This run uses the ASAP7 PDK with modified .lib files. The gates' delay, capacitance and power values were changed, so the results differ from those of the original ASAP7. The other PDK files (.lef, .gds, wire RC) are unchanged.

==> config.mk <==
export PLATFORM = asap7
export DESIGN_NAME = queue_transfer_ctrl
export DESIGN_NICKNAME = d
export VERILOG_FILES = /design/src/rtl/queue_transfer_pkg.sv /design/src/rtl/queue_transfer_ctrl_wait_timer.sv /design/src/rtl/queue_transfer_ctrl.sv
export SDC_FILE = /design/constraint.sdc
export NUM_CORES = 1
export LEC_CHECK = 0
export BC_NLDM_LIB_FILES = /design/modified/asap7sc7p5t_AO_RVT_FF_nldm_211120.lib /design/modified/asap7sc7p5t_INVBUF_RVT_FF_nldm_220122.lib /design/modified/asap7sc7p5t_OA_RVT_FF_nldm_211120.lib /design/modified/asap7sc7p5t_SIMPLE_RVT_FF_nldm_211120.lib /design/modified/asap7sc7p5t_SEQ_RVT_FF_nldm_220123.lib
export BUFFER_PORTS_ARGS = -buffer_cell BUFx2_ASAP7_75t_R
export CAP_MARGIN = 20
export CORE_MARGIN = 0.75
export CORE_UTILIZATION = 49
export CORNER = BC
export CTS_CLUSTER_SIZE = 16
export DETAILED_ROUTE_END_ITERATION = 12
export GPL_ROUTABILITY_DRIVEN = 0
export PLACE_DENSITY = 0.74
export SYNTH_ARGS = -nofsm -noshare
export SYNTH_HDL_FRONTEND = slang
export SYNTH_SLANG_ARGS = --single-unit
==> constraint.sdc <==
# times in ps, capacitances in fF
create_clock -name clock -period 275 [get_ports clock]
set_clock_uncertainty 10 [all_clocks]
set_input_delay 27.5 -clock clock [delete_from_list [all_inputs] [get_ports clock]]
set_output_delay 27.5 -clock clock [all_outputs]
set_load 2 [all_outputs]
==> src/rtl/queue_transfer_pkg.sv <==
// Shared state encoding and default sizing for the deserializer-to-queue
// transfer controller.
package queue_transfer_pkg;

  typedef enum logic [2:0] {
    IDLE,
    ENQ,
    WAIT,
    DROP,
    ACK
  } xfer_state_t;

  localparam int DATA_W_DEF      = 8;
  localparam int LEN_W_DEF       = 4;
  localparam int QUEUE_DEPTH_DEF = 8;
  localparam int TIMEOUT_DEF     = 15;
  localparam int DROP_W_DEF      = 8;

endpackage

==> src/rtl/queue_transfer_ctrl_wait_timer.sv <==
// Counts cycles spent waiting for the queue to confirm an enqueue; expired
// is raised on the last allowed wait cycle.
module wait_timer #(
  parameter int TIMEOUT = 15
) (
  input  logic clock,
  input  logic reset,
  input  logic clear,
  input  logic run,
  output logic expired
);

  localparam int                 TIMER_W = $clog2(TIMEOUT + 1);
  localparam logic [TIMER_W-1:0] LAST    = TIMER_W'(TIMEOUT - 1);

  logic [TIMER_W-1:0] count_q;
  logic [TIMER_W-1:0] count_d;

  // Parks on LAST so a stale count can never wrap back below it.
  always_comb begin
    count_d = count_q;
    if (clear) begin
      count_d = '0;
    end else if (run && (count_q != LAST)) begin
      count_d = count_q + TIMER_W'(1);
    end
  end

  always_ff @(posedge clock or posedge reset) begin
    if (reset) begin
      count_q <= '0;
    end else begin
      count_q <= count_d;
    end
  end

  assign expired = (count_q == LAST);

endmodule

==> src/rtl/queue_transfer_ctrl.sv <==
// Moves each deserialized word into the queue with a four-phase
// data_ready_in / ack_out handshake, counting drops and flagging lost confirms.
module queue_transfer_ctrl
  import queue_transfer_pkg::*;
#(
  parameter int DATA_W      = DATA_W_DEF,
  parameter int LEN_W       = LEN_W_DEF,
  parameter int QUEUE_DEPTH = QUEUE_DEPTH_DEF,
  parameter int TIMEOUT     = TIMEOUT_DEF,
  parameter int DROP_W      = DROP_W_DEF
) (
  input  logic              clock,
  input  logic              reset,
  input  logic              data_ready_in,
  input  logic [DATA_W-1:0] des_data_in,
  input  logic [LEN_W-1:0]  len_in,
  output logic              enqueue_out,
  output logic [DATA_W-1:0] queue_data_out,
  output logic              ack_out,
  output logic              busy_out,
  output logic [DROP_W-1:0] drop_count_out,
  output logic              error_out
);

  localparam logic [LEN_W-1:0]  FULL_LEN = LEN_W'(QUEUE_DEPTH);
  localparam logic [DROP_W-1:0] DROP_MAX = {DROP_W{1'b1}};

  xfer_state_t       state_q, state_d;
  logic [DATA_W-1:0] data_q, data_d;
  logic [LEN_W-1:0]  snap_q, snap_d;
  logic [DROP_W-1:0] drop_q, drop_d;
  logic              error_q, error_d;
  logic              enq_q, enq_d;
  logic              ack_q, ack_d;
  logic              busy_q, busy_d;

  logic timer_clear;
  logic timer_run;
  logic timer_expired;

  wait_timer #(
    .TIMEOUT (TIMEOUT)
  ) u_wait_timer (
    .clock   (clock),
    .reset   (reset),
    .clear   (timer_clear),
    .run     (timer_run),
    .expired (timer_expired)
  );

  always_comb begin
    state_d     = state_q;
    data_d      = data_q;
    snap_d      = snap_q;
    drop_d      = drop_q;
    error_d     = error_q;
    timer_clear = 1'b0;
    timer_run   = 1'b0;

    case (state_q)
      IDLE: begin
        if (data_ready_in) begin
          data_d  = des_data_in;
          state_d = (len_in >= FULL_LEN) ? DROP : ENQ;
        end
      end
      ENQ: begin
        snap_d      = len_in;
        timer_clear = 1'b1;
        state_d     = WAIT;
      end
      WAIT: begin
        // A same-cycle dequeue can hide the enqueue; the timeout still acks the word.
        timer_run = 1'b1;
        if (len_in != snap_q) begin
          state_d = ACK;
        end else if (timer_expired) begin
          error_d = 1'b1;
          state_d = ACK;
        end
      end
      DROP: begin
        if (drop_q != DROP_MAX) begin
          drop_d = drop_q + DROP_W'(1);
        end
        state_d = ACK;
      end
      ACK: begin
        if (!data_ready_in) begin
          state_d = IDLE;
        end
      end
      default: begin
        state_d = IDLE;
      end
    endcase

    // Outputs are decoded from the next state so they come straight off flops.
    enq_d  = (state_d == ENQ);
    ack_d  = (state_d == ACK);
    busy_d = (state_d != IDLE);
  end

  always_ff @(posedge clock or posedge reset) begin
    if (reset) begin
      state_q <= IDLE;
      data_q  <= '0;
      snap_q  <= '0;
      drop_q  <= '0;
      error_q <= 1'b0;
      enq_q   <= 1'b0;
      ack_q   <= 1'b0;
      busy_q  <= 1'b0;
    end else begin
      state_q <= state_d;
      data_q  <= data_d;
      snap_q  <= snap_d;
      drop_q  <= drop_d;
      error_q <= error_d;
      enq_q   <= enq_d;
      ack_q   <= ack_d;
      busy_q  <= busy_d;
    end
  end

  assign enqueue_out    = enq_q;
  assign queue_data_out = data_q;
  assign ack_out        = ack_q;
  assign busy_out       = busy_q;
  assign drop_count_out = drop_q;
  assign error_out      = error_q;

endmodule

==> asap7_excerpts/config.mk <==
# Some lines of asap7/config.mk
# The design's config.mk overrides what is set with ?=.
export DONT_USE_CELLS          = *x1p*_ASAP7* *xp*_ASAP7*
export DONT_USE_CELLS          += SDF* ICG*
export IO_PLACER_H             ?= M4
export IO_PLACER_V             ?= M5
export PLACE_DENSITY ?= 0.60
export MIN_ROUTING_LAYER       ?= M2
export MIN_CLK_ROUTING_LAYER   ?= M4
export MAX_ROUTING_LAYER       ?= M7
==> asap7_excerpts/tech.lef <==
# Some lines of asap7/lef/asap7_tech_1x_201209.lef
LAYER M1
  TYPE ROUTING ;
  DIRECTION VERTICAL ;
  PITCH 0.036 ;
  WIDTH 0.018 ;
END M1
LAYER M2
  TYPE ROUTING ;
  DIRECTION HORIZONTAL ;
  WIDTH 0.018 ;
  PITCH 0.045 0.036 ;
END M2
LAYER M3
  TYPE ROUTING ;
  DIRECTION VERTICAL ;
  PITCH 0.036 ;
  WIDTH 0.018 ;
END M3
LAYER M4
  TYPE ROUTING ;
  DIRECTION HORIZONTAL ;
  PITCH 0.048 ;
  WIDTH 0.024 ;
END M4
LAYER M5
  TYPE ROUTING ;
  DIRECTION VERTICAL ;
  PITCH 0.048 ;
  WIDTH 0.024 ;
END M5
LAYER M6
  TYPE ROUTING ;
  DIRECTION HORIZONTAL ;
  PITCH 0.064 ;
  WIDTH 0.032 ;
END M6
LAYER M7
  TYPE ROUTING ;
  DIRECTION VERTICAL ;
  PITCH 0.064 ;
  WIDTH 0.032 ;
  TYPE ROUTING ;
  DIRECTION VERTICAL ;
END M7
# Some lines of asap7/lef/asap7sc7p5t_28_R_1x_220121a.lef
SITE asap7sc7p5t
  CLASS CORE ;
  SIZE 0.054 BY 0.270 ;
END asap7sc7p5t
==> asap7_excerpts/setRC.tcl <==
# Some lines of asap7/setRC.tcl
# Resistance in kohm and capacitance in fF, per um of wire. Final timing uses extracted values instead.
set_layer_rc -layer M2 -resistance 4.62311E-02 -capacitance 1.84542E-01
set_layer_rc -layer M3 -resistance 3.63251E-02 -capacitance 1.53955E-01
set_layer_rc -layer M4 -resistance 2.03083E-02 -capacitance 1.89434E-01
set_layer_rc -layer M5 -resistance 1.93005E-02 -capacitance 1.71593E-01
set_layer_rc -layer M6 -resistance 1.18619E-02 -capacitance 1.76146E-01
set_layer_rc -layer M7 -resistance 1.25311E-02 -capacitance 1.47030E-01
set_wire_rc -signal -resistance 3.23151E-02 -capacitance 1.73323E-01
set_wire_rc -clock -resistance 5.13971E-02 -capacitance 1.44549E-01
==> asap7_excerpts/modified/cells.lib <==
/* Modified .lib (not the original ASAP7 values) */
/* Excerpt of the modified library that the flow read. It holds, for a selection of cell families,
   the type with the most instances after synthesis of the first run. It also covers part of the
   worst setup path after synthesis of the first run. Delay tables are given for some arcs of that
   path, cut to the rows and columns near its slews and loads. Of an arc's conditions, only those
   that set its delay on the path are kept. Further tables are examples, with their first few index
   points only. All files have the units and conditions of the first. Everything else is left out.
   */
/* /design/modified/asap7sc7p5t_AO_RVT_FF_nldm_211120.lib (modified) */
library (asap7sc7p5t_AO_RVT_FF_nldm_211120) {
  delay_model : table_lookup;
  capacitive_load_unit (1,ff);
  leakage_power_unit : "1pW";
  time_unit : "1ps";
  voltage_unit : "1V";
  nom_voltage : 0.77;
  lu_table_template (delay_template_7x7_x1) {
    variable_1 : input_net_transition;
    variable_2 : total_output_net_capacitance;
  }
  power_lut_template (power_template_7x7_x1) {
    variable_1 : input_transition_time;
    variable_2 : total_output_net_capacitance;
  }
  cell (AO21x1_ASAP7_75t_R) {
    area : 0.08748;
    leakage_power () {
      value : 189.455;
    }
    pin (Y) {
      direction : output;
      function : "(A1 * A2) + (B)";
      timing () {
        related_pin : "A1";
        timing_sense : positive_unate;
        timing_type : combinational;
        cell_rise (delay_template_7x7_x1) {
          index_1 ("5, 10, 20");
          index_2 ("0.72, 1.44");
          values ( \
            "19.5657, 23.1752", \
            "20.9589, 24.5742", \
            "23.2655, 26.947" \
          );
        }
      }
      internal_power () {
        related_pin : "B";
        when : "(!A1 * !A2)";
        rise_power (power_template_7x7_x1) {
          index_1 ("5, 10, 20");
          index_2 ("0.72, 1.44");
          values ( \
            "0.180616, 0.189113", \
            "0.171944, 0.178936", \
            "0.166866, 0.173204" \
          );
        }
      }
    }
    pin (A1) {
      direction : input;
      capacitance : 0.601408;
      rise_capacitance : 0.601408;
      fall_capacitance : 0.593249;
    }
    pin (A2) {
      direction : input;
      capacitance : 0.615148;
      rise_capacitance : 0.615148;
      fall_capacitance : 0.614981;
    }
    pin (B) {
      direction : input;
      capacitance : 0.615429;
      rise_capacitance : 0.608013;
      fall_capacitance : 0.615429;
    }
  }
}
/* /design/modified/asap7sc7p5t_INVBUF_RVT_FF_nldm_220122.lib (modified) */
library (asap7sc7p5t_INVBUF_RVT_FF_nldm_211120) {
  lu_table_template (delay_template_7x7_x1) {
    variable_1 : input_net_transition;
    variable_2 : total_output_net_capacitance;
  }
  cell (BUFx2_ASAP7_75t_R) {
    area : 0.0729;
    leakage_power () {
      value : 143.515;
    }
    pin (Y) {
      direction : output;
      function : "A";
      timing () {
        related_pin : "A";
        timing_sense : positive_unate;
        timing_type : combinational;
        cell_rise (delay_template_7x7_x1) {
          index_1 ("5, 10");
          index_2 ("1.44, 2.88, 5.76");
          values ( \
            "11.0364, 13.0254, 16.5523", \
            "12.3625, 14.3464, 17.8755" \
          );
        }
      }
    }
    pin (A) {
      direction : input;
      capacitance : 0.594353;
      rise_capacitance : 0.594353;
      fall_capacitance : 0.594007;
    }
  }
  cell (INVx1_ASAP7_75t_R) {
    area : 0.04374;
    leakage_power () {
      value : 68.494;
    }
    pin (Y) {
      direction : output;
      function : "!A";
      timing () {
        related_pin : "A";
        timing_sense : negative_unate;
        timing_type : combinational;
        cell_rise (delay_template_7x7_x1) {
          index_1 ("5, 10");
          index_2 ("0.72, 1.44, 2.88");
          values ( \
            "5.5599, 7.67398, 11.8137", \
            "7.14212, 9.4742, 13.5953" \
          );
        }
      }
    }
    pin (A) {
      direction : input;
      capacitance : 0.902505;
      rise_capacitance : 0.902455;
      fall_capacitance : 0.902505;
    }
  }
}
/* /design/modified/asap7sc7p5t_OA_RVT_FF_nldm_211120.lib (modified) */
library (asap7sc7p5t_OA_RVT_FF_nldm_211120) {
  lu_table_template (delay_template_7x7_x1) {
    variable_1 : input_net_transition;
    variable_2 : total_output_net_capacitance;
  }
  power_lut_template (power_template_7x7_x1) {
    variable_1 : input_transition_time;
    variable_2 : total_output_net_capacitance;
  }
  cell (OA21x2_ASAP7_75t_R) {
    area : 0.10206;
    leakage_power () {
      value : 234.418;
    }
    pin (Y) {
      direction : output;
      function : "(A1 * B) + (A2 * B)";
      timing () {
        related_pin : "B";
        timing_sense : positive_unate;
        timing_type : combinational;
        when : "(A1 * A2)";
        cell_fall (delay_template_7x7_x1) {
          index_1 ("10, 20");
          index_2 ("1.44, 2.88, 5.76");
          values ( \
            "20.3547, 23.3184, 28.5784", \
            "24.7575, 27.7749, 33.0564" \
          );
        }
      }
      internal_power () {
        related_pin : "B";
        when : "(!A1 * A2)";
        rise_power (power_template_7x7_x1) {
          index_1 ("5, 10, 20");
          index_2 ("1.44, 2.88");
          values ( \
            "0.249843, 0.261405", \
            "0.243054, 0.253849", \
            "0.237581, 0.245306" \
          );
        }
      }
    }
    pin (A1) {
      direction : input;
      capacitance : 0.717294;
      rise_capacitance : 0.707739;
      fall_capacitance : 0.717294;
    }
    pin (A2) {
      direction : input;
      capacitance : 0.752248;
      rise_capacitance : 0.752248;
      fall_capacitance : 0.752168;
    }
    pin (B) {
      direction : input;
      capacitance : 0.738132;
      rise_capacitance : 0.738132;
      fall_capacitance : 0.729932;
    }
  }
}
/* /design/modified/asap7sc7p5t_SIMPLE_RVT_FF_nldm_211120.lib (modified) */
library (asap7sc7p5t_SIMPLE_RVT_FF_nldm_250407) {
  lu_table_template (delay_template_7x7) {
    variable_1 : input_net_transition;
    variable_2 : total_output_net_capacitance;
  }
  cell (AND3x1_ASAP7_75t_R) {
    area : 0.08748;
    cell_leakage_power : 139.282;
    leakage_power () {
      value : 139.282;
    }
    pin (Y) {
      direction : output;
      function : "(A * B * C)";
      timing () {
        related_pin : "A";
        timing_sense : positive_unate;
        timing_type : combinational;
        cell_rise (delay_template_7x7) {
          index_1 ("5, 10, 20");
          index_2 ("0.72, 1.44");
          values ( \
            "20.043, 23.3005", \
            "21.6409, 24.8803", \
            "24.8082, 28.0646" \
          );
        }
      }
    }
    pin (A) {
      direction : input;
      capacitance : 0.679455;
      rise_capacitance : 0.678519;
      fall_capacitance : 0.679455;
    }
    pin (B) {
      direction : input;
      capacitance : 0.636945;
      rise_capacitance : 0.636945;
      fall_capacitance : 0.625327;
    }
    pin (C) {
      direction : input;
      capacitance : 0.671234;
      rise_capacitance : 0.671234;
      fall_capacitance : 0.658817;
    }
  }
  cell (NAND2x1_ASAP7_75t_R) {
    area : 0.08748;
    cell_leakage_power : 148.236;
    leakage_power () {
      value : 148.236;
    }
    pin (Y) {
      direction : output;
      function : "(!A) + (!B)";
      timing () {
        related_pin : "A";
        timing_sense : negative_unate;
        timing_type : combinational;
        cell_rise (delay_template_7x7) {
          index_1 ("5, 10, 20");
          index_2 ("0.72, 1.44, 2.88");
          values ( \
            "8.68553, 10.9281, 15.2872", \
            "10.5213, 12.7772, 17.166", \
            "13.7696, 16.4538, 21.0157" \
          );
        }
      }
    }
    pin (A) {
      direction : input;
      capacitance : 1.19767;
      rise_capacitance : 1.19767;
      fall_capacitance : 1.16029;
    }
    pin (B) {
      direction : input;
      capacitance : 1.19941;
      rise_capacitance : 1.19762;
      fall_capacitance : 1.19941;
    }
  }
  cell (NOR2x1_ASAP7_75t_R) {
    area : 0.08748;
    cell_leakage_power : 61.011;
    leakage_power () {
      value : 61.011;
    }
    pin (Y) {
      direction : output;
      function : "(!A * !B)";
      timing () {
        related_pin : "A";
        timing_sense : negative_unate;
        timing_type : combinational;
        cell_rise (delay_template_7x7) {
          index_1 ("5, 10, 20");
          index_2 ("0.72, 1.44");
          values ( \
            "9.06105, 11.5838", \
            "10.6886, 13.2919", \
            "12.7854, 15.8892" \
          );
        }
      }
    }
    pin (A) {
      direction : input;
      capacitance : 1.30733;
      rise_capacitance : 1.2633;
      fall_capacitance : 1.30733;
    }
    pin (B) {
      direction : input;
      capacitance : 1.32503;
      rise_capacitance : 1.32503;
      fall_capacitance : 1.32268;
    }
  }
  cell (OR4x1_ASAP7_75t_R) {
    area : 0.10206;
    cell_leakage_power : 155.701;
    leakage_power () {
      value : 155.701;
    }
    pin (Y) {
      direction : output;
      function : "(A) + (B) + (C) + (D)";
      timing () {
        related_pin : "D";
        timing_sense : positive_unate;
        timing_type : combinational;
        cell_fall (delay_template_7x7) {
          index_1 ("20, 40");
          index_2 ("0.72, 1.44");
          values ( \
            "44.7235, 49.366", \
            "48.5499, 53.2908" \
          );
        }
      }
    }
    pin (A) {
      direction : input;
      capacitance : 0.735762;
      rise_capacitance : 0.735762;
      fall_capacitance : 0.734026;
    }
    pin (B) {
      direction : input;
      capacitance : 0.687282;
      rise_capacitance : 0.674401;
      fall_capacitance : 0.687282;
    }
    pin (C) {
      direction : input;
      capacitance : 0.685814;
      rise_capacitance : 0.671626;
      fall_capacitance : 0.685814;
    }
    pin (D) {
      direction : input;
      capacitance : 0.706096;
      rise_capacitance : 0.69067;
      fall_capacitance : 0.706096;
    }
  }
  cell (OR5x2_ASAP7_75t_R) {
    area : 0.13122;
    pin (Y) {
      direction : output;
      function : "(A) + (B) + (C) + (D) + (E)";
      timing () {
        related_pin : "E";
        timing_sense : positive_unate;
        timing_type : combinational;
        cell_fall (delay_template_7x7) {
          index_1 ("10, 20, 40, 80");
          index_2 ("1.44, 2.88, 5.76");
          values ( \
            "63.8027, 69.5712, 78.7796", \
            "66.1206, 71.886, 81.1041", \
            "70.069, 75.8213, 85.042", \
            "75.5829, 81.4712, 90.8356" \
          );
        }
      }
    }
    pin (A) {
      direction : input;
      capacitance : 0.635335;
      rise_capacitance : 0.635335;
      fall_capacitance : 0.633653;
    }
    pin (B) {
      direction : input;
      capacitance : 0.585248;
      rise_capacitance : 0.572517;
      fall_capacitance : 0.585248;
    }
    pin (C) {
      direction : input;
      capacitance : 0.58302;
      rise_capacitance : 0.569516;
      fall_capacitance : 0.58302;
    }
    pin (D) {
      direction : input;
      capacitance : 0.582882;
      rise_capacitance : 0.568538;
      fall_capacitance : 0.582882;
    }
    pin (E) {
      direction : input;
      capacitance : 0.629891;
      rise_capacitance : 0.614723;
      fall_capacitance : 0.629891;
    }
  }
  cell (TIEHIx1_ASAP7_75t_R) {
    area : 0.04374;
    cell_leakage_power : 1.59132;
    leakage_power () {
      value : 1.59132;
    }
    pin (H) {
      direction : output;
      function : "1";
    }
  }
  cell (XOR2x2_ASAP7_75t_R) {
    area : 0.16038;
    cell_leakage_power : 339.098;
    leakage_power () {
      value : 339.098;
    }
    pin (Y) {
      direction : output;
      function : "(A * !B) + (!A * B)";
      timing () {
        related_pin : "A";
        timing_sense : non_unate;
        timing_type : combinational;
        cell_rise (delay_template_7x7) {
          index_1 ("5, 10, 20");
          index_2 ("1.44, 2.88, 5.76");
          values ( \
            "34.2675, 38.1026, 44.6312", \
            "36.4442, 40.2855, 46.8127", \
            "40.2299, 44.0743, 50.6056" \
          );
        }
      }
    }
    pin (A) {
      direction : input;
      capacitance : 0.995826;
      rise_capacitance : 0.918719;
      fall_capacitance : 0.995826;
    }
    pin (B) {
      direction : input;
      capacitance : 1.08174;
      rise_capacitance : 1.08174;
      fall_capacitance : 1.0752;
    }
  }
}
/* /design/modified/asap7sc7p5t_SEQ_RVT_FF_nldm_220123.lib (modified) */
library (asap7sc7p5t_SEQ_RVT_FF_nldm_220123) {
  lu_table_template (delay_template_7x7) {
    variable_1 : input_net_transition;
    variable_2 : total_output_net_capacitance;
  }
  power_lut_template (passive_power_template_7x1) {
    variable_1 : input_transition_time;
  }
  cell (DFFASRHQNx1_ASAP7_75t_R) {
    area : 0.37908;
    leakage_power () {
      value : 360.368;
    }
    pin (QN) {
      direction : output;
      function : "IQN";
      timing () {
        related_pin : "CLK";
        timing_sense : non_unate;
        timing_type : rising_edge;
        cell_fall (delay_template_7x7) {
          index_1 ("5, 10");
          index_2 ("1.44, 2.88, 5.76");
          values ( \
            "52.9773, 61.2511, 73.8708", \
            "54.991, 63.2658, 75.8816" \
          );
        }
      }
    }
    pin (CLK) {
      direction : input;
      capacitance : 0.684287;
      rise_capacitance : 0.684287;
      fall_capacitance : 0.684023;
      internal_power () {
        when : "(!D * !RESETN * !SETN * !QN)";
        rise_power (passive_power_template_7x1) {
          index_1 ("5, 10, 20");
          values ( \
            "0.41478, 0.408778, 0.402965" \
          );
        }
      }
    }
    pin (D) {
      direction : input;
      capacitance : 0.847863;
      rise_capacitance : 0.847863;
      fall_capacitance : 0.843895;
    }
    pin (RESETN) {
      direction : input;
      capacitance : 1.09196;
      rise_capacitance : 1.09196;
      fall_capacitance : 1.08841;
    }
    pin (SETN) {
      direction : input;
      capacitance : 1.58367;
      rise_capacitance : 1.58047;
      fall_capacitance : 1.58367;
    }
    ff (IQN,IQNN) {
      clear : "!SETN";
      clocked_on : "CLK";
      next_state : "!D";
      preset : "!RESETN";
    }
  }
}
(results with the modified .lib)
The excerpt's cells in the synthesized netlist of the first run

Cells by type:

| cell             | count | area of all instances (µm²) |
|---|---|---|
| DFFASRHQNx1      | 30    | 11.372 |
| INVx1            | 26    | 1.137 |
| OA21x2           | 17    | 1.735 |
| AO21x1           | 14    | 1.225 |
| NAND2x1          | 12    | 1.050 |
| BUFx2            | 7     | 0.510 |
| OR4x1            | 6     | 0.612 |
| XOR2x2           | 5     | 0.802 |
| AND3x1           | 4     | 0.350 |
| NOR2x1           | 4     | 0.350 |
| OR5x2            | 1     | 0.131 |
| TIEHIx1          | 1     | 0.044 |
| other types (10) | 19    | 2.100 |
| total            | 146   | 21.418 |

Worst setup path after synthesis of the first run, arc by arc

Ideal clock, no wire load.

Kind: reg-to-reg
Clock arrival at the launching flip-flop: 0.0 ps

Arc by arc:

| cell        | pins      | transitions  | slew at the input (ps) | load capacitance (fF) | arc delay (ps) |
|---|---|---|---|---|---|
| DFFASRHQNx1 | CLK to QN | rise to fall | 0.0                    | 5.33                  | 70.0 |
| OR4x2       | A to Y    | fall to fall | 50.4                   | 3.95                  | 72.0 |
| OR5x2       | E to Y    | fall to fall | 31.0                   | 4.57                  | 79.4 |
| OR4x1       | D to Y    | fall to fall | 36.3                   | 0.73                  | 47.9 |
| OA21x2      | B to Y    | fall to fall | 16.9                   | 0.84                  | 22.1 |

Data arrival time: 291.4 ps
Required time: 256.9 ps
Path slack: -34.5 ps

(results with the modified .lib)
==> flow_metrics.py, run 1 <==
metrics = {
    "run_status": {
        "status": "completed",
    },
    "final_layout": {
        "fin_cells": 284,
        "fillers": 243,
        "layout_commonest_cell": "BUFx2",
        "final_cell_mix": "BUFx2, DFFASRHQNx1, TIEHIx1, INVx1, OA21x2",
        "final_nets": 250,
        "antenna_cells": 0,
        "layout-drive-gt1-share": 0.419,
        "fin_util": 0.678,
        "area_growth_pct": 35.1,
        "final_area_um2": 28.9,
    },
    "setup_path": {
        "crit_type": "flip-flop to flip-flop",
        "ff2ff_setup_slack_ps": 6,
        "crit_chain": "OR4x2 -> OR5x2 -> OR4x1 -> OA21x2",
        "end_kind": "flip-flop",
        "cpPeakStageDelay_ps": 70,
        "cp.required_ps": 294,
        "crit_fanout": 4,
        "critPathLaunchType": "flip-flop",
        "slowest_stage": "OR5x2",
        "arrival_ps": 288,
    },
    "sta": {
        "period_needed_ps": 269,
        "maxSlewHeadroom": 0.715,
        "slew_violations": 0,
        "setup_violations": 0,
        "hold_violations": 0,
        "tightest_slew_ps": 91.2,
        "rsz0062_at_grt": "no",
        "finalSetupTns_ps": 0,
        "fmax_mhz": 3720,
        "min_period_over_period": 0.977,
        "fin_hold_ws_ps": 3.15,
    },
    "routing": {
        "routed_wl_um": 397,
        "via_per_inst": 5.65,
        "m2Wirelength_um": 139,
        "vias": 1606,
        "dr.pass1.iters": 2,
        "wl_m4_um": 30,
        "remaining_drc_errors": 0,
        "wl_per_cell_um": 1.40,
        "wl_m3_um": 210,
        "ant_nets": 0,
        "drt_iter0_markers": 17,
    },
    "cts": {
        "cts_tree": "built",
        "cts_buffer_depth": 2,
        "cts_root_buf": "BUFx2",
        "cts.sinks": 30,
        "clk_latency_ps": 33,
        "path_clk_slew_ps": 21,
        "cts_buffers": 5,
        "htree_levels": 2,
    },
    "power_and_ir_drop": {
        "peakVddDrop_mv": 5.60,
        "cellInternalPower_mw": 0.593,
        "clkPwrFrac": 0.154,
        "p_sw_frac": 0.328,
        "leakagePower_nw": 27.1,
        "power.density_mw_per_mm2": 30500,
        "power_switching_mw": 0.289,
        "seqPwrFrac": 0.375,
        "pwr-share-comb": 0.471,
    },
    "synth": {
        "avgSynthCellArea_um2": 0.147,
        "synth_fa_ha_area_frac": 0,
        "synth-xor-area-share": 0.0599,
        "post-synth-top-area-cell": "DFFASRHQNx1",
        "synth_area_leaders": "DFFASRHQNx1, OA21x2, AO21x1",
        "synth-seq-cells": 30,
        "synth_warnings": 1,
        "synthCells": 146,
        "yosysSeqAreaShare": 0.531,
        "synth-compound-area-share": 0.150,
        "synth_comb_area_leader": "simple AND/OR/NAND/NOR gates",
        "synth_top_area_share": 0.531,
        "synth_simple_gate_area_frac": 0.177,
        "netlist_area_um2": 21.4,
        "ys_types": 22,
    },
    "placed_design": {
        "dpl-instance-area_um2": 27.1,
        "hpwl_um": 299,
        "numPortBuffers": 34,
        "place_inst": 262,
    },
    "floorplan": {
        "core_um2": 42.7,
        "io_pins": 35,
        "start_util": 0.502,
        "fp.dieW_um": 8.11,
        "rows": 24,
        "dieArea_um2": 65.8,
        "die_y_um": 8.11,
    },
    "global_route": {
        "grt_start_max_net_pins": 31,
        "track_usage": 0.0811,
        "grt-ovfl-total": 0,
        "grt_pass1_wl_um": 681,
        "first_global_vias": 1624,
    },
    "job": {
        "cap_violations": 0,
    },
    "min_path": {
        "hp-class": "input port to flip-flop",
    },
}
layer usage:
layer,vias to the layer above,track usage,share of wire
M1,626,-,-
M5,0,0.0316,0.040
M3,92,0.171,0.53
M2,864,0.161,0.35
M6,0,0,0
M7,-,0,0
M4,24,0.0331,0.076
worst paths after layout:
path                                    from                      end  cells after the start
max in group asynchronous              reset  u_wait_timer.count_q[0]                      4
hold / removal                     len_in[3]                snap_q[3]                      2
min in group asynchronous              reset        drop_count_out[5]                      4
hold reg to reg            drop_count_out[7]        drop_count_out[7]                      1
setup reg to reg           drop_count_out[2]        drop_count_out[6]                      4
setup / recovery           drop_count_out[2]        drop_count_out[6]                      4
state kept, by name, summed over array words and instances, names as in the netlist:
register              cells
drop_count_out            8
error_out                 1
enqueue_out               1
u_wait_timer.count_q      4
snap_q                    4
ack_out                   1
state_q                   2
busy_out                  1
queue_data_out            8
cell families (layout without fill, tap and decap cells):
family | after synthesis | in the layout
compound gates | 33 | 33
xor+xnor | 8 | 8
buf+inv | 34 | 95
flops | 30 | 30
other cells | 1 | 30
simple gates | 40 | 40
synth_stat cells (all sizes together):
| master | count |
|---|---|
| NOR2 | 4 |
| TIEHI | 1 |
| AND5 | 1 |
| BUF | 7 |
| AND4 | 3 |
| INV | 27 |
| OR3 | 4 |
| OR4 | 7 |
| AND2 | 2 |
| OA21 | 17 |
| OR5 | 3 |
| AO21 | 14 |
| DFFASRHQN | 30 |
| XOR2 | 5 |
| NAND2 | 12 |
| AND3 | 4 |
| XNOR2 | 3 |
| OAI21 | 1 |
| AO33 | 1 |
layout make-up:
cell class / count / area [µm²] / share of cell area
timing repair buffer: 60 / 4.56 / 0.158
clock buffer: 8 / 0.802 / 0.0277
tie: 30 / 1.31 / 0.0453
inverter: 27 / 1.20 / 0.0413
sequential: 30 / 11.4 / 0.393
tap: 48 / 1.40 / 0.0484
multi-input combinational: 81 / 8.30 / 0.287
power by group through the flow:
stage	Sequential [mW]	Combinational, mW	Clock, mW
floorplan	0.337	0.316	0
global placement	0.335	0.406	0
detailed placement	0.337	0.412	0
CTS	0.331	0.417	0.138
global route	0.334	0.434	0.144
finish	0.331	0.416	0.136
worst max-delay path: cells and delay by family (launching register included):
family           cells  cell delay (ps)
AO/OA/AOI/OAI        1               23
AND/OR/NAND/NOR      3              172
flip-flops           1               60
per-stage QoR:
stage	setup WS, ps	power, mW
finish	6.21	0.882
global route	2.54	0.913
CTS	2.79	0.887
detailed placement	6.55	0.749
global placement	9.94	0.741
floorplan	-24.6	0.653
repair_timing:
| action | 4_1_cts | 5_1_grt |
|---|---|---|
| setup buffers | 0 | 1 |
| resized for setup | 0 | 0 |
| hold buffers | 13 | 0 |
| endpoints found under the setup margin | 0 | 1 |
| hold endpoints to repair | 42 | 0 |
(Power assumes the default switching activity.)
==> run 2, diff against run 1 <==
- CORE_UTILIZATION: 49 -> 40
- PLACE_DENSITY: 0.74 -> 0.62
(results with the modified .lib)
==> run 2 against run 1 <==
Net effect:
- the run now ends with hold timing unresolved
- clock power decreased by 12%
- first-iteration DRC count decreased by 24%
- final cell count increased by 1.8%
- routed wire length decreased by 0.25%
- die area increased by 18%
==> flow_metrics.py, run 2 (same netlist as run 1, synthesis figures left out) <==
metrics = {
    "floorplan": {
        "start_util": 0.419,
        "io_pins": 35,
        "fp.dieW_um": 8.82,
        "core_um2": 51.2,
        "dieArea_um2": 77.7,
        "die_y_um": 8.82,
        "rows": 26,
    },
    "min_path": {
        "hp-class": "input port to async pin",
    },
    "job": {
        "cap_violations": 0,
    },
    "setup_path": {
        "arrival_ps": 289,
        "crit_type": "flip-flop to flip-flop",
        "cp.required_ps": 299,
        "cpPeakStageDelay_ps": 68,
        "slowest_stage": "OR5x2",
        "critPathLaunchType": "flip-flop",
        "crit_fanout": 4,
        "crit_family": "simple AND/OR/NAND/NOR gates",
        "end_kind": "flip-flop",
        "crit_chain": "OR4x2 -> OR5x2 -> BUFx3 -> AO21x1 -> OA21x2",
        "path_buf_inv": 1,
    },
    "routing": {
        "dr.pass1.iters": 2,
        "wl_m4_um": 30,
        "wl_per_cell_um": 1.37,
        "drt_iter0_markers": 13,
        "remaining_drc_errors": 0,
        "via_per_inst": 5.56,
        "ant_nets": 0,
        "vias": 1607,
        "wl_m3_um": 203,
        "routed_wl_um": 396,
        "m2Wirelength_um": 142,
    },
    "run_status": {
        "violations": "hold timing",
        "status": "finished, violations left",
    },
    "power_and_ir_drop": {
        "peakVddDrop_mv": 5.35,
        "power_switching_mw": 0.290,
        "leakagePower_nw": 27.1,
        "cellInternalPower_mw": 0.576,
        "seqPwrFrac": 0.376,
        "clkPwrFrac": 0.137,
        "pwr-share-comb": 0.487,
        "p_sw_frac": 0.335,
        "total_power_mw": 0.867,
        "power.density_mw_per_mm2": 29900,
    },
    "final_layout": {
        "final_area_um2": 29.0,
        "layout_commonest_cell": "BUFx2",
        "fillers": 286,
        "final_nets": 251,
        "final_cell_mix": "BUFx2, DFFASRHQNx1, TIEHIx1, INVx1, OA21x2",
        "fin_util": 0.567,
        "antenna_cells": 0,
        "area_growth_pct": 35.5,
        "fin_cells": 289,
        "layout-drive-gt1-share": 0.422,
    },
    "sta": {
        "maxSlewHeadroom": 0.592,
        "min_period_over_period": 0.966,
        "setup_violations": 0,
        "tightest_slew_ps": 131,
        "layout_setup_ws_ps": 9.43,
        "rsz0062_at_grt": "no",
        "hold_violations": 2,
        "period_needed_ps": 266,
        "fmax_mhz": 3770,
        "slew_violations": 0,
        "finalSetupTns_ps": 0,
        "fin_hold_ws_ps": -2.19,
    },
    "cts": {
        "cts.sinks": 30,
        "cts_tree": "built",
        "cts_buffer_depth": 2,
        "cts_root_buf": "BUFx2",
        "clk_latency_ps": 35,
        "path_clk_slew_ps": 26,
        "htree_levels": 2,
        "cts.repair.resized": 0,
        "cts_buffers": 5,
    },
    "placed_design": {
        "hpwl_um": 305,
        "place_inst": 267,
        "dpl-instance-area_um2": 27.3,
        "post-place-ws_ps": 5.30,
        "numPortBuffers": 34,
    },
    "global_route": {
        "grt-ovfl-total": 0,
        "track_usage": 0.0669,
        "grt_start_max_net_pins": 17,
        "grt_pass1_wl_um": 655,
        "first_global_vias": 1510,
    },
}
## run 2: cell count changes in the layout (fill, tap and decap cells not counted)
| cell | delta |
|---|---|
| BUFx6f | -2 |
| BUFx3 | +3 |
| BUFx2 | -1 |
| INVx2 | +1 |
## run 2: routing by layer
metal	vias up	part of all wire	track usage
M1	628	-	-
M2	871	0.36	0.140
M3	80	0.51	0.134
M4	26	0.076	0.0261
M5	2	0.051	0.0274
M6	0	0	0
M7	-	0	0
## run 2: final timing paths
kind | startpoint | end | slack, ps | cells past startpoint
worst max-delay path | drop_count_out[3] | drop_count_out[5] | 9 | 5
worst min-delay path | reset | drop_count_out[4] | -2 | 2
worst max register to register | drop_count_out[3] | drop_count_out[5] | 9 | 5
worst min register to register | drop_count_out[7] | drop_count_out[7] | 46 | 1
max in group asynchronous | reset | queue_data_out[2] | 185 | 3
min in group clock | len_in[3] | snap_q[3] | 4 | 2
## run 2: layout make-up
cell class	count	area (µm²)	area share
clock buffer	7	0.598	0.0206
clock inverter	1	0.0583	0.00201
inverter	27	1.20	0.0412
multi-input combinational	81	8.30	0.286
sequential	30	11.4	0.392
tap	52	1.52	0.0523
tie	30	1.31	0.0452
timing repair buffer	61	4.67	0.161
## run 2: worst reg2reg max path: stages (launching register included)
cell         delay, ps
DFFASRHQNx1         62
OR4x2               55
OR5x2               68
BUFx3               18
AO21x1              25
OA21x2              27
## run 2: timing repair
action	4_1_cts	5_1_grt
setup buffers	0	2
hold endpoints to repair	9	3
hold buffers	9	3
setup endpoints to repair	0	1
## run 2: power by group through the flow
stage	Combinational (mW)	Sequential [mW]	Clock, mW
finish	0.422	0.326	0.119
floorplan	0.316	0.337	0
global placement	0.413	0.332	0
CTS	0.422	0.326	0.120
global route	0.439	0.330	0.125
detailed placement	0.418	0.333	0
==> run 3, diff against run 2 <==
- HOLD_SLACK_MARGIN: not set -> 2.0
- SYNTH_HIERARCHICAL: not set -> 1
- SYNTH_MINIMUM_KEEP_SIZE: not set -> 0
(results with the modified .lib)
==> run 3 against run 2 <==
Net effect:
- the flow now finishes without violations
- first-iteration DRC count down 31%
- final cell count rose by 4.8%
- synthesized area rose by 4.1%
- non-clock buffer count fell by 2
- worst setup slack got worse by 1.5 ps
- die area grew 3.4%
- clock-buffer cell count did not move
- total power grew 2.3%
- sequential cell count is the same
- sequential power is 2% higher
- global-route usage fell by 0.33 points
- clock power is essentially flat
==> flow_metrics.py, run 3 <==
metrics = {
    "run_status": {
        "status": "completed",
    },
    "sta": {
        "slew_violations": 0,
        "hold_violations": 0,
        "maxSlewHeadroom": 0.775,
        "setup_violations": 0,
        "period_needed_ps": 267,
        "rsz0062_at_grt": "no",
        "tightest_slew_ps": 71.9,
        "min_period_over_period": 0.971,
        "layout_setup_ws_ps": 7.90,
        "fin_hold_ws_ps": 5.91,
        "fmax_mhz": 3740,
    },
    "global_route": {
        "track_usage": 0.0636,
        "grt_util_m4": 0.0226,
        "grt_util_m3": 0.109,
        "grt_start_max_net_pins": 27,
        "gr-usage-m2": 0.154,
        "grt-ovfl-total": 0,
        "busiest_layer": "M2",
        "grt_pass1_wl_um": 634,
        "first_global_vias": 1514,
    },
    "cts": {
        "cts_tree": "built",
        "cts_buffer_depth": 2,
        "cts_root_buf": "BUFx2",
        "cts.sinks": 30,
        "htree_levels": 2,
        "clk_latency_ps": 33,
        "cts_setup_buffers": 0,
        "path_clk_slew_ps": 22,
        "ctsHoldBuffers": 6,
        "cts.repair.resized": 0,
        "cts_buffers": 5,
    },
    "synth": {
        "synth_area_leaders": "DFFASRHQNx1, OA21x2, INVx1",
        "netlist_area_um2": 22.3,
        "yosysMostFrequentCell": "INVx1",
        "post-synth-top-area-cell": "DFFASRHQNx1",
        "synth_top_area_share": 0.510,
        "synthCells": 160,
        "synth_warnings": 33,
        "avgSynthCellArea_um2": 0.139,
        "netlist_top_cells_count": "INVx1, DFFASRHQNx1, OA21x2",
        "ys_types": 26,
        "synthFlopType": "DFFASRHQNx1",
        "yosysSeqAreaShare": 0.510,
        "synth-seq-cells": 30,
        "async_flop_share": 1.00,
    },
    "job": {
        "cap_violations": 0,
    },
    "routing": {
        "drt_iter0_markers": 9,
        "routed_wl_um": 381,
        "ant_nets": 0,
        "vias": 1601,
        "via_per_inst": 5.28,
        "dr.pass1.iters": 3,
        "wl_per_cell_um": 1.26,
        "remaining_drc_errors": 0,
    },
    "setup_path": {
        "crit_top_cell": "OR4x1",
        "crit_type": "flip-flop to flip-flop",
        "crit_chain": "OR4x1 -> OR5x2 -> OR4x1 -> OA21x2",
        "slowest_stage": "OR5x2",
        "ff2ff_setup_slack_ps": 8,
        "cp.required_ps": 294,
        "cpPeakStageDelay_ps": 70,
        "crit_fanout": 4,
        "critPathLaunchType": "flip-flop",
        "arrival_ps": 286,
        "end_kind": "flip-flop",
    },
    "final_layout": {
        "area_growth_pct": 33.9,
        "layout-drive-gt1-share": 0.438,
        "fin_cells": 303,
        "layout_commonest_cell": "BUFx2",
        "fin_util": 0.550,
        "antenna_cells": 0,
        "final_cell_mix": "BUFx2, INVx1, DFFASRHQNx1, TIEHIx1, BUFx3",
        "final_area_um2": 29.9,
        "final_nets": 263,
    },
    "floorplan": {
        "rows": 27,
        "io_pins": 35,
        "fp.dieW_um": 8.97,
        "die_y_um": 8.97,
        "dieArea_um2": 80.4,
        "core_um2": 54.3,
        "start_util": 0.410,
    },
    "power_and_ir_drop": {
        "pwr-share-comb": 0.493,
        "power_switching_mw": 0.301,
        "clkPwrFrac": 0.132,
        "p_sw_frac": 0.340,
        "cellInternalPower_mw": 0.585,
        "leakagePower_nw": 30.5,
        "peakVddDrop_mv": 4.92,
        "seqPwrFrac": 0.374,
        "power.density_mw_per_mm2": 29700,
    },
    "placed_design": {
        "place_inst": 287,
        "post-place-ws_ps": 14.9,
        "hpwl_um": 286,
        "dpl-instance-area_um2": 28.6,
        "numPortBuffers": 34,
    },
    "min_path": {
        "hp-class": "input port to flip-flop",
    },
}
run 3: changes by cell type in the layout (fill, tap and decap cells not counted), sizes merged, moves of 2 or more:
cell / delta
INV: +8
OR5: -2
AND5: +2
OR3: +3
OR2: +10
AND3: +2
AO21: -7
BUF: -2
OR4: -2
run 3: worst paths after layout:
| check | start | end | cells past startpoint |
|---|---|---|---|
| max | drop_count_out[1] | drop_count_out[6] | 4 |
| min | len_in[3] | snap_q[3] | 2 |
| max reg2reg | drop_count_out[1] | drop_count_out[6] | 4 |
| min reg2reg | drop_count_out[7] | drop_count_out[7] | 1 |
| max in group asynchronous | reset | snap_q[2] | 5 |
| min in group asynchronous | reset | u_wait_timer/count_q[3] | 6 |
run 3: logic make-up after synthesis:
family | count (synthesis) | synth area share
AOI/OAI and AO/OA | 25 | 0.113
other | 2 | 0.00392
xor gates and xnor gates | 7 | 0.0504
DFF | 30 | 0.510
buffers and inverters | 41 | 0.0889
and+or+nand+nor | 55 | 0.233
run 3: layer usage:
layer,up-vias,wire length [µm]
M5,0,15
M1,652,-
M6,0,0
M4,18,38
M7,-,0
M2,847,158
M3,84,169
run 3: power groups by stage:
stage	Clock (mW)	Sequential, mW	Combinational, mW
global route	0.126	0.336	0.456
CTS	0.120	0.332	0.438
detailed placement	0	0.339	0.435
floorplan	0	0.343	0.323
finish	0.117	0.332	0.437
global placement	0	0.338	0.434
run 3: critical path, delay by kind of cell (launching register included):
kind | cells | cell delay, ps
AND/OR/NAND/NOR | 3 | 169
flip-flops | 1 | 60
AO/OA/AOI/OAI | 1 | 22
run 3: per-stage QoR:
stage / power, mW / setup TNS [ps]
after global routing: 0.918 / 0
after detailed placement: 0.773 / 0
after floorplan: 0.666 / -18.8
after CTS: 0.890 / 0
final: 0.887 / 0
after global placement: 0.772 / 0
run 3: area by class of cell:
class	instances	area [µm²]
Inverter	35	1.55
Timing Repair Buffer	59	4.55
Clock inverter	1	0.0583
Clock buffer	7	0.598
Sequential cell	30	11.4
Fill cell	318	24.5
Multi-Input combinational cell	87	8.85
Tie cell	30	1.31
Tap cell	54	1.57
